--- src/rtl/lsu_controller.sv ---
// Load/store unit sequencer: one memory access per execute-stage request, with
// store lane replication/strobes, load alignment and sign/zero extension.
module lsu_controller #(
  parameter int TIMEOUT_CYCLES = 255
) (
  input  logic        clk,
  input  logic        rst_n,
  input  logic        start,
  input  logic        is_store,
  input  logic [2:0]  funct3,
  input  logic [31:0] addr,
  input  logic [31:0] wdata,
  output logic        busy,
  output logic        done,
  output logic [31:0] rdata,
  output logic        misaligned,
  output logic        bus_err,
  output logic        mem_req,
  output logic        mem_we,
  output logic [31:0] mem_addr,
  output logic [3:0]  mem_wstrb,
  output logic [31:0] mem_wdata,
  input  logic        mem_ready,
  input  logic [31:0] mem_rdata
);

  localparam int CNT_W = (TIMEOUT_CYCLES < 2) ? 1 : $clog2(TIMEOUT_CYCLES + 1);
  localparam logic [CNT_W-1:0] CNT_LIMIT = CNT_W'(TIMEOUT_CYCLES - 1);

  typedef enum logic [1:0] {S_IDLE, S_REQ, S_DONE} state_t;

  state_t            state_q, state_d;
  logic              is_store_q, is_store_d;
  logic [2:0]        funct3_q, funct3_d;
  logic [31:0]       addr_q, addr_d;
  logic [31:0]       wdata_q, wdata_d;
  logic [31:0]       rdata_q, rdata_d;
  logic              misal_q, misal_d;
  logic              berr_q, berr_d;
  logic [CNT_W-1:0]  cnt_q, cnt_d;

  // Illegal width codes and misaligned accesses both count as a fault.
  function automatic logic op_fault(input logic st, input logic [2:0] f3,
                                    input logic [1:0] a);
    logic illegal, mis;
    illegal = st ? (f3 > 3'd2) : ((f3 == 3'b011) || (f3[2:1] == 2'b11));
    mis     = ((f3[1:0] == 2'b01) && a[0]) || ((f3[1:0] == 2'b10) && (a != 2'b00));
    return illegal | mis;
  endfunction

  function automatic logic [31:0] load_extend(input logic [2:0] f3, input logic [1:0] a,
                                              input logic [31:0] rd);
    logic [31:0]        lane;
    logic signed [7:0]  b;
    logic signed [15:0] h;
    lane = rd >> {a, 3'b000};
    b    = lane[7:0];
    h    = lane[15:0];
    case (f3)
      3'b000:  return 32'(b);
      3'b001:  return 32'(h);
      3'b100:  return {24'd0, lane[7:0]};
      3'b101:  return {16'd0, lane[15:0]};
      default: return lane;
    endcase
  endfunction

  always_ff @(posedge clk or negedge rst_n) begin
    if (!rst_n) begin
      state_q    <= S_IDLE;
      is_store_q <= 1'b0;
      funct3_q   <= 3'd0;
      addr_q     <= 32'd0;
      wdata_q    <= 32'd0;
      rdata_q    <= 32'd0;
      misal_q    <= 1'b0;
      berr_q     <= 1'b0;
      cnt_q      <= '0;
    end else begin
      state_q    <= state_d;
      is_store_q <= is_store_d;
      funct3_q   <= funct3_d;
      addr_q     <= addr_d;
      wdata_q    <= wdata_d;
      rdata_q    <= rdata_d;
      misal_q    <= misal_d;
      berr_q     <= berr_d;
      cnt_q      <= cnt_d;
    end
  end

  always_comb begin
    state_d    = state_q;
    is_store_d = is_store_q;
    funct3_d   = funct3_q;
    addr_d     = addr_q;
    wdata_d    = wdata_q;
    rdata_d    = rdata_q;
    misal_d    = misal_q;
    berr_d     = berr_q;
    cnt_d      = cnt_q;
    case (state_q)
      S_IDLE: begin
        if (start) begin
          is_store_d = is_store;
          funct3_d   = funct3;
          addr_d     = addr;
          wdata_d    = wdata;
          rdata_d    = 32'd0;
          berr_d     = 1'b0;
          cnt_d      = '0;
          if (op_fault(is_store, funct3, addr[1:0])) begin
            state_d = S_DONE;
            misal_d = 1'b1;
          end else begin
            state_d = S_REQ;
            misal_d = 1'b0;
          end
        end
      end
      S_REQ: begin
        // A ready arriving on the limit cycle takes priority over the timeout.
        if (mem_ready) begin
          state_d = S_DONE;
          rdata_d = is_store_q ? 32'd0 : load_extend(funct3_q, addr_q[1:0], mem_rdata);
        end else if ((TIMEOUT_CYCLES != 0) && (cnt_q == CNT_LIMIT)) begin
          state_d = S_DONE;
          berr_d  = 1'b1;
          rdata_d = 32'd0;
        end else begin
          cnt_d = cnt_q + 1'b1;
        end
      end
      S_DONE: begin
        state_d = S_IDLE;
        rdata_d = 32'd0;
        misal_d = 1'b0;
        berr_d  = 1'b0;
      end
      default: state_d = S_IDLE;
    endcase
  end

  always_comb begin
    busy       = (state_q != S_IDLE);
    done       = (state_q == S_DONE);
    mem_req    = (state_q == S_REQ);
    mem_we     = mem_req & is_store_q;
    mem_addr   = mem_req ? {addr_q[31:2], 2'b00} : 32'd0;
    mem_wstrb  = 4'd0;
    mem_wdata  = 32'd0;
    rdata      = rdata_q;
    misaligned = misal_q;
    bus_err    = berr_q;
    if (mem_we) begin
      case (funct3_q[1:0])
        2'b00: begin
          mem_wstrb = 4'b0001 << addr_q[1:0];
          mem_wdata = {4{wdata_q[7:0]}};
        end
        2'b01: begin
          mem_wstrb = 4'b0011 << {addr_q[1], 1'b0};
          mem_wdata = {2{wdata_q[15:0]}};
        end
        default: begin
          mem_wstrb = 4'b1111;
          mem_wdata = wdata_q;
        end
      endcase
    end
  end

endmodule

--- config.mk ---
export PLATFORM = ihp-sg13g2
export DESIGN_NAME = lsu_controller
export DESIGN_NICKNAME = d
export VERILOG_FILES = /design/src/rtl/lsu_controller.sv
export SDC_FILE = /design/constraint.sdc
export NUM_CORES = 1
export LEC_CHECK = 0
export BUFFER_PORTS_ARGS = -buffer_cell sg13g2_buf_2
export CAP_MARGIN = 0
export CORE_MARGIN = 22
export CORE_UTILIZATION = 56
export DETAILED_ROUTE_END_ITERATION = 12
export PLACE_DENSITY_LB_ADDON = 0.12
export SLEW_MARGIN = 10
export SYNTH_ARGS = -nofsm -noshare
export SYNTH_HDL_FRONTEND = slang
export SYNTH_SLANG_ARGS = --single-unit
--- constraint.sdc ---
create_clock -name clk -period 2.2 [get_ports clk]
set_input_delay 0.44 -clock clk [delete_from_list [all_inputs] [get_ports clk]]
set_output_delay 0.44 -clock clk [all_outputs]
set_load 0.1 [all_outputs]
==> results of run 1 <==
worst max-delay path, delay by kind of cell (launching register included):
family                 cells  cell delay, ns
flip-flops                 1            0.24
AND/OR/NAND/NOR            3            0.48
buffers and inverters      4            0.53
metrics by stage:
stage | util | hold slack (ns) | setup WS [ns] | instances
floorplan | - | 0.2921 | 0.2567 | 564
global placement | 0.7528 | 0.2722 | 0.5003 | 799
detailed placement | 0.7528 | 0.2763 | 0.4137 | 799
CTS | 0.7746 | 0.2819 | 0.04926 | 816
global route | 0.7771 | 0.2570 | 0.04052 | 816
finish | 0.7771 | 0.2860 | 0.1777 | 816
power groups by stage:
stage | clock network (W) | registers (W) | logic, W
2_1_floorplan | 0 | 0.00408 | 0.00218
3_3_place_gp | 0 | 0.00402 | 0.00313
3_5_place_dp | 0 | 0.00403 | 0.00318
4_1_cts | 0.00103 | 0.00401 | 0.00319
5_1_grt | 0.00109 | 0.00406 | 0.00340
6_report | 0.00100 | 0.00401 | 0.00321
cells in the mapped netlist:
cell type  number
tielo           1
nand2b_2        1
xor2_1          1
or4_1           1
buf_2           9
nor4_1          3
buf_8           4
a22oi_1        23
nor4_2          2
nand2b_1        4
nand3_1         4
mux4_1          2
inv_1          13
nor3_1          7
buf_1          27
mux2_1         92
or2_1           2
nor3_2          1
a221oi_1        9
and3_1          1
nand2_1        87
dfrbpq_1      112
buf_4           5
nor2_1         22
a21oi_1        49
nor2b_2         1
nand4_1         3
and2_1         48
nor2_2          1
o21ai_1        25
inv_2           2
nor2b_1         1
area by class of cell:
class	count	area, µm²	area share
timing repair buffer	280	3591	0.2571
sequential	112	5487	0.3929
clock buffer	17	391.9	0.02806
tie	2	14.52	0.001039
inverter	15	85.28	0.006106
multi-input combinational	390	4396	0.3148
cells by family after synthesis:
logic type,count (synthesis),synth area share
AND/OR/NAND/NOR,189,0.1517
flip-flops,112,0.5268
AO/OA/AOI/OAI,106,0.1010
multiplexers,94,0.1676
buffers and inverters,60,0.05087
XOR/XNOR,1,0.001394
other,1,0.0006968
layer usage:
layer / wire length [µm] / share of wire / vias to the layer above / global-route usage
Metal2: 13880 / 0.54 / 2370 / 0.2720
Metal4: 698 / 0.027 / 0 / 0.0006847
Metal1: - / - / 2535 / -
Metal5: 0 / 0 / - / 0
Metal3: 11160 / 0.43 / 145 / 0.1594
how the worst min path moves through the flow:
| stage | slack [ns] | cells past startpoint | to |
|---|---|---|---|
| global route | 0.26 | 2 | addr_q[8]$_DFFE_PN0P_ |
| finish | 0.29 | 2 | rdata[6]$_DFFE_PN0P_ |
| floorplan | 0.29 | 2 | cnt_q[6]$_DFFE_PN0P_ |
| detailed placement | 0.28 | 2 | rdata[6]$_DFFE_PN0P_ |
| global placement | 0.27 | 2 | rdata[5]$_DFFE_PN0P_ |
| CTS | 0.28 | 2 | addr_q[13]$_DFFE_PN0P_ |
cells in the final DEF, fill, tap and decap left out, types with 13 or more instances in the layout:
cell / n
nor2_1: 22
buf_16: 30
mux2_1: 92
nand2_1: 86
o21ai_1: 25
dfrbpq_1: 112
a21oi_1: 49
inv_1: 13
and2_1: 48
buf_2: 170
buf_1: 69
buf_8: 19
a22oi_1: 23
sequential cells by signal, summed over array words and instances (netlist names):
signal and count:
addr_q 32, state_q 2, misaligned 1, bus_err 1, is_store_q 1, rdata 32, wdata_q 32, cnt_q 8
funct3_q 3
==> reports/qor.yml, run 1 <==
die:
  fp.dieW_um: 180.4
  rows: 35
  die_y_um: 180.4
  pin_count: 210
  dieArea_mm2: 0.03254
  tap_cells: 0
  initial_core_util: 0.5796
  coreArea_mm2: 0.01797
logic_synthesis:
  synth-seq-cells: 112
  ys_warn_count: 1
  ys_seq_area_frac: 0.5268
  synth.area.top_cells: "dfrbpq_1, mux2_1, nand2_1"
  netlist_area_mm2: 0.01042
  avgSynthCellArea_um2: 18.50
  netlist.area_leader.share: 0.5268
  yosys.area.top_type: "dfrbpq_1"
  synth_cell_types: 32
  netlist_instances: 563
setup_path:
  crit_top_cell: "buf_1"
  crit_start: "state_q[1]$_DFFE_PN0P_"
  cp-start-kind: "flip-flop"
  timing.rr.start: "state_q[0]$_DFFE_PN0P_"
  rr_worst_depth: 6
  path_cells: "nand2b_2 -> inv_2 -> nand2_2 -> buf_1 -> buf_1 -> nor2_1 -> buf_16"
  endpoint_kind: "primary output"
  cp_max_fo: 8
  arrival_ns: 1.58
  critPathSlowestCell: "dfrbpq_1"
  cpPeakStageDelay_ns: 0.24
  critical_path_class: "flip-flop to primary output"
  endpoint: "mem_wstrb[0]"
  ff2ff_setup_slack_ns: 0.70
  cp.required_ns: 1.76
  r2r-end: "addr_q[18]$_DFFE_PN0P_"
drt:
  drt_iter0_markers: 235
  wirelength_um: 25740
  wl_per_cell_um: 31.55
  drc: 0
  avgViaCountPerCell: 6.189
  first_pass_iters: 4
  num_vias: 5050
  antenna_left: 0
power:
  p_clk_frac: 0.122
  sw_frac_of_total: 0.3286
  power.switching_w: 0.002703
  leakage_nw: 384.9
  internal_power_w: 0.005522
  seqPwrFrac: 0.487
  power.total_w: 0.008225
  comb_power_share: 0.391
  power_density_mw_per_mm2: 589.0
  ir_drop_mv: 16.07
final_layout:
  synthToLayoutAreaGrowth_pct: 34.07
  fill_cells: 737
  fin_nets: 922
  drive_gt1_frac: 0.2904
  final_area_mm2: 0.01397
  antenna_cells: 0
flow_run:
  maxCapViolCount: 0
clocking:
  cts_sinks: 112
  htree_levels: 4
  ctsHoldBuffers: 0
  clkTransAtPathRegs_ns: 0.04
  cts_buffers: 17
  cts_root_buf: "buf_4"
  cts-resized-gates: 0
  postCtsSetupBuffers: 0
  cts_tree: "built"
  worstSkewPairLatency_ns: 0.33
  cts_max_path_buffers: 2
sta:
  worst_slew_pin_slew_ns: 0.3997
  maxSlewViolCount: 0
  relSlewSlack: 0.8406
  max_freq_ghz: 0.4945
  finalHoldViolations: 0
  drv_fanout: 1
  fin_crit_sh: 0.9192
  period_needed_ns: 2.022
  setup_violations: 0
  clock_skew_ns: 0.005989
  final.setup.tns_ns: 0
  rsz0062_at_grt: "false"
grt:
  grt_pass1_vias: 5268
  grt_remaining_overflow: 0
  grt_pass1_wl_um: 38690
  grtUsageTotal: 0.1047
  grt_max_degree: 17
  antenna_found_initial: 0
place:
  place.gp.congestion: 0.5944
  port_buffers: 207
  place_hpwl_um: 21330
  placed_cell_area_mm2: 0.01353
min_path:
  hp-class: "flip-flop to flip-flop"
  hp-start: "rdata[6]$_DFFE_PN0P_"
status:
  outcome: "finished, violations left"
  violations: "fanout limit"
(Power assumes the default switching activity.)
==> run 2: changes to the inputs <==
ABC_AREA = 1   (was not set)
==> run 2 against run 1 <==
Net effect:
- wire length shrank 1.7%
- first-iteration DRC count is 2.6% lower
- power about the same
- sequential cell count did not move
- highest routed layer unchanged
- synthesized cell count is 18% higher
- the run still ends with fanout limit unresolved
- core utilization decreased by 7.3 points
- sequential power barely moved
- non-clock buffer count rose by 3
- clock-buffer cell count up 15
- clock power is 13% higher
- synthesized area rose by 3.4%
- critical endpoint is now mem_wdata[29]
- critical path depth increased by 1
==> reports/qor.yml, run 2 <==
status:
  outcome: "finished, violations left"
  violations: "fanout limit"
final_layout:
  drive_gt1_frac: 0.2667
  fill_cells: 910
  final_cell_count_no_fill: 941
  antenna_cells: 0
  mostFrequentLayoutCell: "buf_2"
  final_area_mm2: 0.01325
  fin_nets: 1032
  synthToLayoutAreaGrowth_pct: 23.07
  final_cell_mix: "buf_2, nand2_1, dfrbpq_1"
place:
  place_inst: 908
  placed_cell_area_mm2: 0.01274
  place.gp.congestion: 0.6000
  port_buffers: 207
  place_hpwl_um: 21080
logic_synthesis:
  synthXorXnorAreaFrac: 0
  synth_flop_cell: "dfrbpq_1"
  ys_warn_count: 1
  yosys-top-cells-count: "nand2_1, dfrbpq_1, nor2_1"
  netlist.area_leader.share: 0.5095
  synth_cell_types: 27
  synthMuxAreaShare: 0.1011
  synth_most_common_cell: "nand2_1"
  synth_comb_area_leader: "simple AND/OR/NAND/NOR gates"
  netlist_area_mm2: 0.01077
  synth.area.top_cells: "dfrbpq_1, mux2_1, nand2_1"
  synth_compound_area_frac: 0.07951
  ys_seq_area_frac: 0.5095
  synth-seq-cells: 112
  yosys.area.top_type: "dfrbpq_1"
  synth_simple_gate_area_frac: 0.2398
  avgSynthCellArea_um2: 16.19
  netlist_instances: 665
clocking:
  cts_max_path_buffers: 2
  cts_root_buf: "buf_4"
  cts_tree: "built"
  ctsHoldBuffers: 0
  htree_levels: 4
  worstSkewPairLatency_ns: 0.35
  cts_sinks: 112
  clkTransAtPathRegs_ns: 0.04
  cts_buffers: 17
setup_path:
  timing.rr.start: "state_q[0]$_DFFE_PN0P_"
  endpoint_kind: "primary output"
  cp_max_fo: 8
  ff2ff_setup_slack_ns: 0.64
  crit_start: "funct3_q[1]$_DFFE_PN0P_"
  cp.required_ns: 1.76
  critical_path_class: "flip-flop to primary output"
  cp-start-kind: "flip-flop"
  rr_worst_depth: 11
  r2r-end: "rdata[28]$_DFFE_PN0P_"
  arrival_ns: 1.55
die:
  tap_cells: 0
  initial_core_util: 0.5724
  rows: 36
  fp.dieW_um: 182.7
  pin_count: 210
  coreArea_mm2: 0.01881
  dieArea_mm2: 0.03337
  die_y_um: 182.7
sta:
  worst_slew_pin_slew_ns: 0.2800
  max_freq_ghz: 0.5017
  drv_fanout: 1
  finalHoldViolations: 0
  period_needed_ns: 1.993
  fin_crit_sh: 0.9061
  rsz0062_at_grt: "false"
  clock_skew_ns: 0.008381
  relSlewSlack: 0.8883
  maxSlewViolCount: 0
  setup_violations: 0
drt:
  wirelength_um: 25290
  first_pass_iters: 4
  drc: 0
  avgViaCountPerCell: 5.648
  wl_per_cell_um: 26.88
  antenna_left: 0
  drt_iter0_markers: 229
  num_vias: 5315
grt:
  grt_max_degree: 17
  antenna_found_initial: 0
  grtUsageTotal: 0.1004
  grt_pass1_vias: 5544
  grt_remaining_overflow: 0
  grt_pass1_wl_um: 37930
min_path:
  holdPathEnd: "wdata_q[5]$_DFFE_PN0P_"
  hold_depth: 3
  hp-class: "primary input to flip-flop"
  hp-start: "wdata[5]"
power:
  ir_drop_mv: 8.634
  power_density_mw_per_mm2: 621.2
  leakage_nw: 430.1
  power.total_w: 0.008233
flow_run:
  maxCapViolCount: 0
## run 2: cells by family after synthesis
| logic type | Yosys count |
|---|---|
| muxes | 60 |
| other | 1 |
| and+or+nand+nor | 321 |
| AOI/OAI and AO/OA | 86 |
| DFF | 112 |
| buffers and inverters | 85 |
## run 2: worst max-delay path: stages (launching register included)
cell and delay (ns):
dfrbpq_1 0.20, nor2_2 0.15, inv_4 0.06, buf_1 0.13, buf_1 0.17, nor2_1 0.11
a221oi_1 0.07, nor2_1 0.08, buf_2 0.23
## run 2: report_power, final
part	switching, W	internal, W
clock network	0.000505	0.000626
logic	0.00203	0.00109
registers	0.000273	0.00372
total	0.00281	0.00543
## run 2: worst max path at each step
stage                    endpoint  slack [ns]  cells past startpoint
floorplan            mem_wstrb[0]       -0.01                      7
global placement      mem_addr[4]        0.57                      8
detailed placement  mem_wdata[18]        0.51                      9
CTS                 mem_wdata[18]        0.13                      9
global route        mem_wdata[29]        0.05                      8
finish              mem_wdata[29]        0.21                      8
## run 2: repair_timing
action / in CTS / in global routing
setup buffers: 0 / 1
endpoints found under the setup margin: 0 / 1
gates resized for setup: 0 / 0
## run 2: per-stage QoR
stage               setup slack, ns   TNS, ns  hold WS (ns)    util
finish                       0.2066         0        0.2735  0.7045
global route                0.04875         0        0.2451  0.7045
CTS                          0.1327         0        0.2531  0.7041
detailed placement           0.5136         0        0.2838  0.6775
global placement             0.5665         0        0.2783  0.6775
floorplan                  -0.01220  -0.04879        0.2679       -
## run 2: area by class of cell
cell class	instances	area (µm²)	share of cell area
repair buffers	283	2429	0.1833
clock buffers	32	500.8	0.03779
inverters	45	288.5	0.02177
multi-input cells	467	4531	0.3419
flip-flops and latches	112	5489	0.4142
tie cells	2	14.52	0.001095
## run 2: metal layers
layer	up-vias	part of all wire	global-route usage	routed length, µm
Metal1	2798	-	-	-
Metal2	2404	0.53	0.2531	13350
Metal3	113	0.45	0.1593	11300
Metal4	0	0.025	0	640
Metal5	-	0	0	0
==> run 3: changes to the inputs <==
--- a/config.mk
+++ b/config.mk
@@ -14,2 +14,3 @@
 export PLACE_DENSITY_LB_ADDON = 0.12
+export REMOVE_ABC_BUFFERS = 1
 export SLEW_MARGIN = 10
==> constraint.sdc (replaced) <==
create_clock -name clk -period 2.2 [get_ports clk]
set_input_delay 0.11 -clock clk [delete_from_list [all_inputs] [get_ports clk]]
set_output_delay 0.11 -clock clk [all_outputs]
set_load 0.1 [all_outputs]
==> run 3 against run 2 <==
Net effect:
- the run still ends with fanout limit unresolved
- sequential power hardly changed
- core utilization grew 5.2 points
- power fell by 0.12%
- hold slack worse by 0.26 ns
- wire length up 7.3%
- largest power group unchanged
==> reports/qor.yml, run 3 (synthesized netlist as in run 2, its figures left out) <==
status:
  outcome: "finished, violations left"
  violations: "fanout limit"
clocking:
  worstSkewPairLatency_ns: 0.34
  htree_levels: 4
  cts_tree: "built"
  cts_root_buf: "buf_4"
  clkTransAtPathRegs_ns: 0.04
  cts-resized-gates: 0
  cts_sinks: 112
  cts_max_path_buffers: 2
  cts_buffers: 17
drt:
  drc: 0
  metal3_length_um: 11800
  first_pass_iters: 5
  wirelength_um: 27140
  drt-metal2-wl_um: 14240
  antenna_left: 0
  drt_iter0_markers: 261
  wl_per_cell_um: 27.38
  avgViaCountPerCell: 5.787
  wl_metal4_um: 1075
  num_vias: 5735
grt:
  grt_max_degree: 17
  antenna_found_initial: 0
  grt_pass1_vias: 5951
  grt_pass1_wl_um: 41100
  grtUsageTotal: 0.1088
  grt_remaining_overflow: 0
place:
  place.gp.congestion: 0.5957
  place_hpwl_um: 21020
  port_buffers: 207
final_layout:
  mostFrequentLayoutCell: "buf_2"
  final_cell_mix: "buf_2, nand2_1, dfrbpq_1"
  final_core_util: 0.7568
  synthToLayoutAreaGrowth_pct: 32.22
  fill_cells: 801
  antenna_cells: 0
  drive_gt1_frac: 0.2513
  fin_nets: 1097
sta:
  final.setup.tns_ns: 0
  period_needed_ns: 1.904
  finalHoldViolations: 0
  fin_crit_sh: 0.8653
  relSlewSlack: 0.8993
  setup_violations: 0
  max_freq_ghz: 0.5253
  drv_fanout: 1
  rsz0062_at_grt: "false"
  maxSlewViolCount: 0
  worst_slew_pin_slew_ns: 0.2525
  clock_skew_ns: 0.005358
min_path:
  hp-class: "primary input to flip-flop"
  hold_depth: 3
  hp-start: "addr[0]"
  holdPathEnd: "addr_q[0]$_DFFE_PN0P_"
power:
  power_density_mw_per_mm2: 577.6
  ir_drop_mv: 18.73
  leakage_nw: 402.6
  power.total_w: 0.008223
setup_path:
  critical_path_class: "flip-flop to primary output"
  arrival_ns: 1.79
  cp.required_ns: 2.09
  cp-start-kind: "flip-flop"
  timing.rr.start: "addr_q[0]$_DFFE_PN0P_"
  rr_worst_depth: 12
  r2r-end: "rdata[26]$_DFFE_PN0P_"
  endpoint_kind: "primary output"
  ff2ff_setup_slack_ns: 0.69
  cp_max_fo: 8
die:
  tap_cells: 0
  dieArea_mm2: 0.03337
  rows: 36
  coreArea_mm2: 0.01881
  die_y_um: 182.7
  pin_count: 210
  initial_core_util: 0.5724
  fp.dieW_um: 182.7
flow_run:
  maxCapViolCount: 0
==> run 3: worst max-delay path, cell delays in order (launching register included) <==
cell and delay [ns]:
dfrbpq_1 0.23, inv_1 0.06, nor2_2 0.18, inv_4 0.08, nor2_1 0.16, inv_2 0.10, buf_1 0.15, buf_1 0.16
nor2_1 0.11, buf_2 0.25
==> run 3: final cells by class <==
| cell class | count | area, µm² | area share |
|---|---|---|---|
| clock buffers | 17 | 391.9 | 0.02753 |
| inverters | 45 | 279.4 | 0.01963 |
| multi-input cells | 467 | 4527 | 0.3180 |
| flip-flops and latches | 112 | 5487 | 0.3854 |
| tie cells | 2 | 14.52 | 0.001019 |
| repair buffers | 348 | 3538 | 0.2485 |
==> run 3: metal layers <==
metal	vias to the layer above	part of all wire	track usage
Metal4	4	0.040	0.005687
Metal3	184	0.43	0.1684
Metal2	2638	0.52	0.2738
Metal1	2909	-	-
Metal5	-	0.00077	0
==> run 3: what timing repair did <==
item	CTS	global route
hold buffers	70	0
endpoints found under the hold margin	72	0
setup buffers	0	0
==> run 3: power by group <==
part / internal, W / switching (W)
Clock: 0.000549 / 0.000481
Sequential: 0.00372 / 0.000293
Combinational: 0.00114 / 0.00204
==> run 3: through the flow <==
step | setup slack [ns] | hold WS [ns] | std cells | instance area (µm²)
floorplan | -0.9681 | 0.2070 | 626 | 10310
global placement | 0.7700 | 0.2813 | 904 | 12700
detailed placement | 0.7258 | 0.2827 | 904 | 12700
CTS | 0.3497 | 0.0003558 | 991 | 14240
global route | 0.1013 | 0.01401 | 991 | 14240
finish | 0.2963 | 0.01711 | 991 | 14240
==> run 3: worst max path at each step <==
stage	start	slack (ns)	endpoint	depth (start not counted)
3_3_place_gp	state_q[0]$_DFFE_PN0P_	0.77	mem_wdata[25]	9
6_report	state_q[0]$_DFFE_PN0P_	0.30	mem_wdata[25]	9
4_1_cts	state_q[0]$_DFFE_PN0P_	0.35	mem_wdata[25]	9
5_1_grt	state_q[0]$_DFFE_PN0P_	0.10	mem_wdata[25]	9
2_1_floorplan	state_q[0]$_DFFE_PN0P_	-0.97	mem_wstrb[0]	6
3_5_place_dp	addr_q[0]$_DFFE_PN0P_	0.73	rdata[26]$_DFFE_PN0P_	12
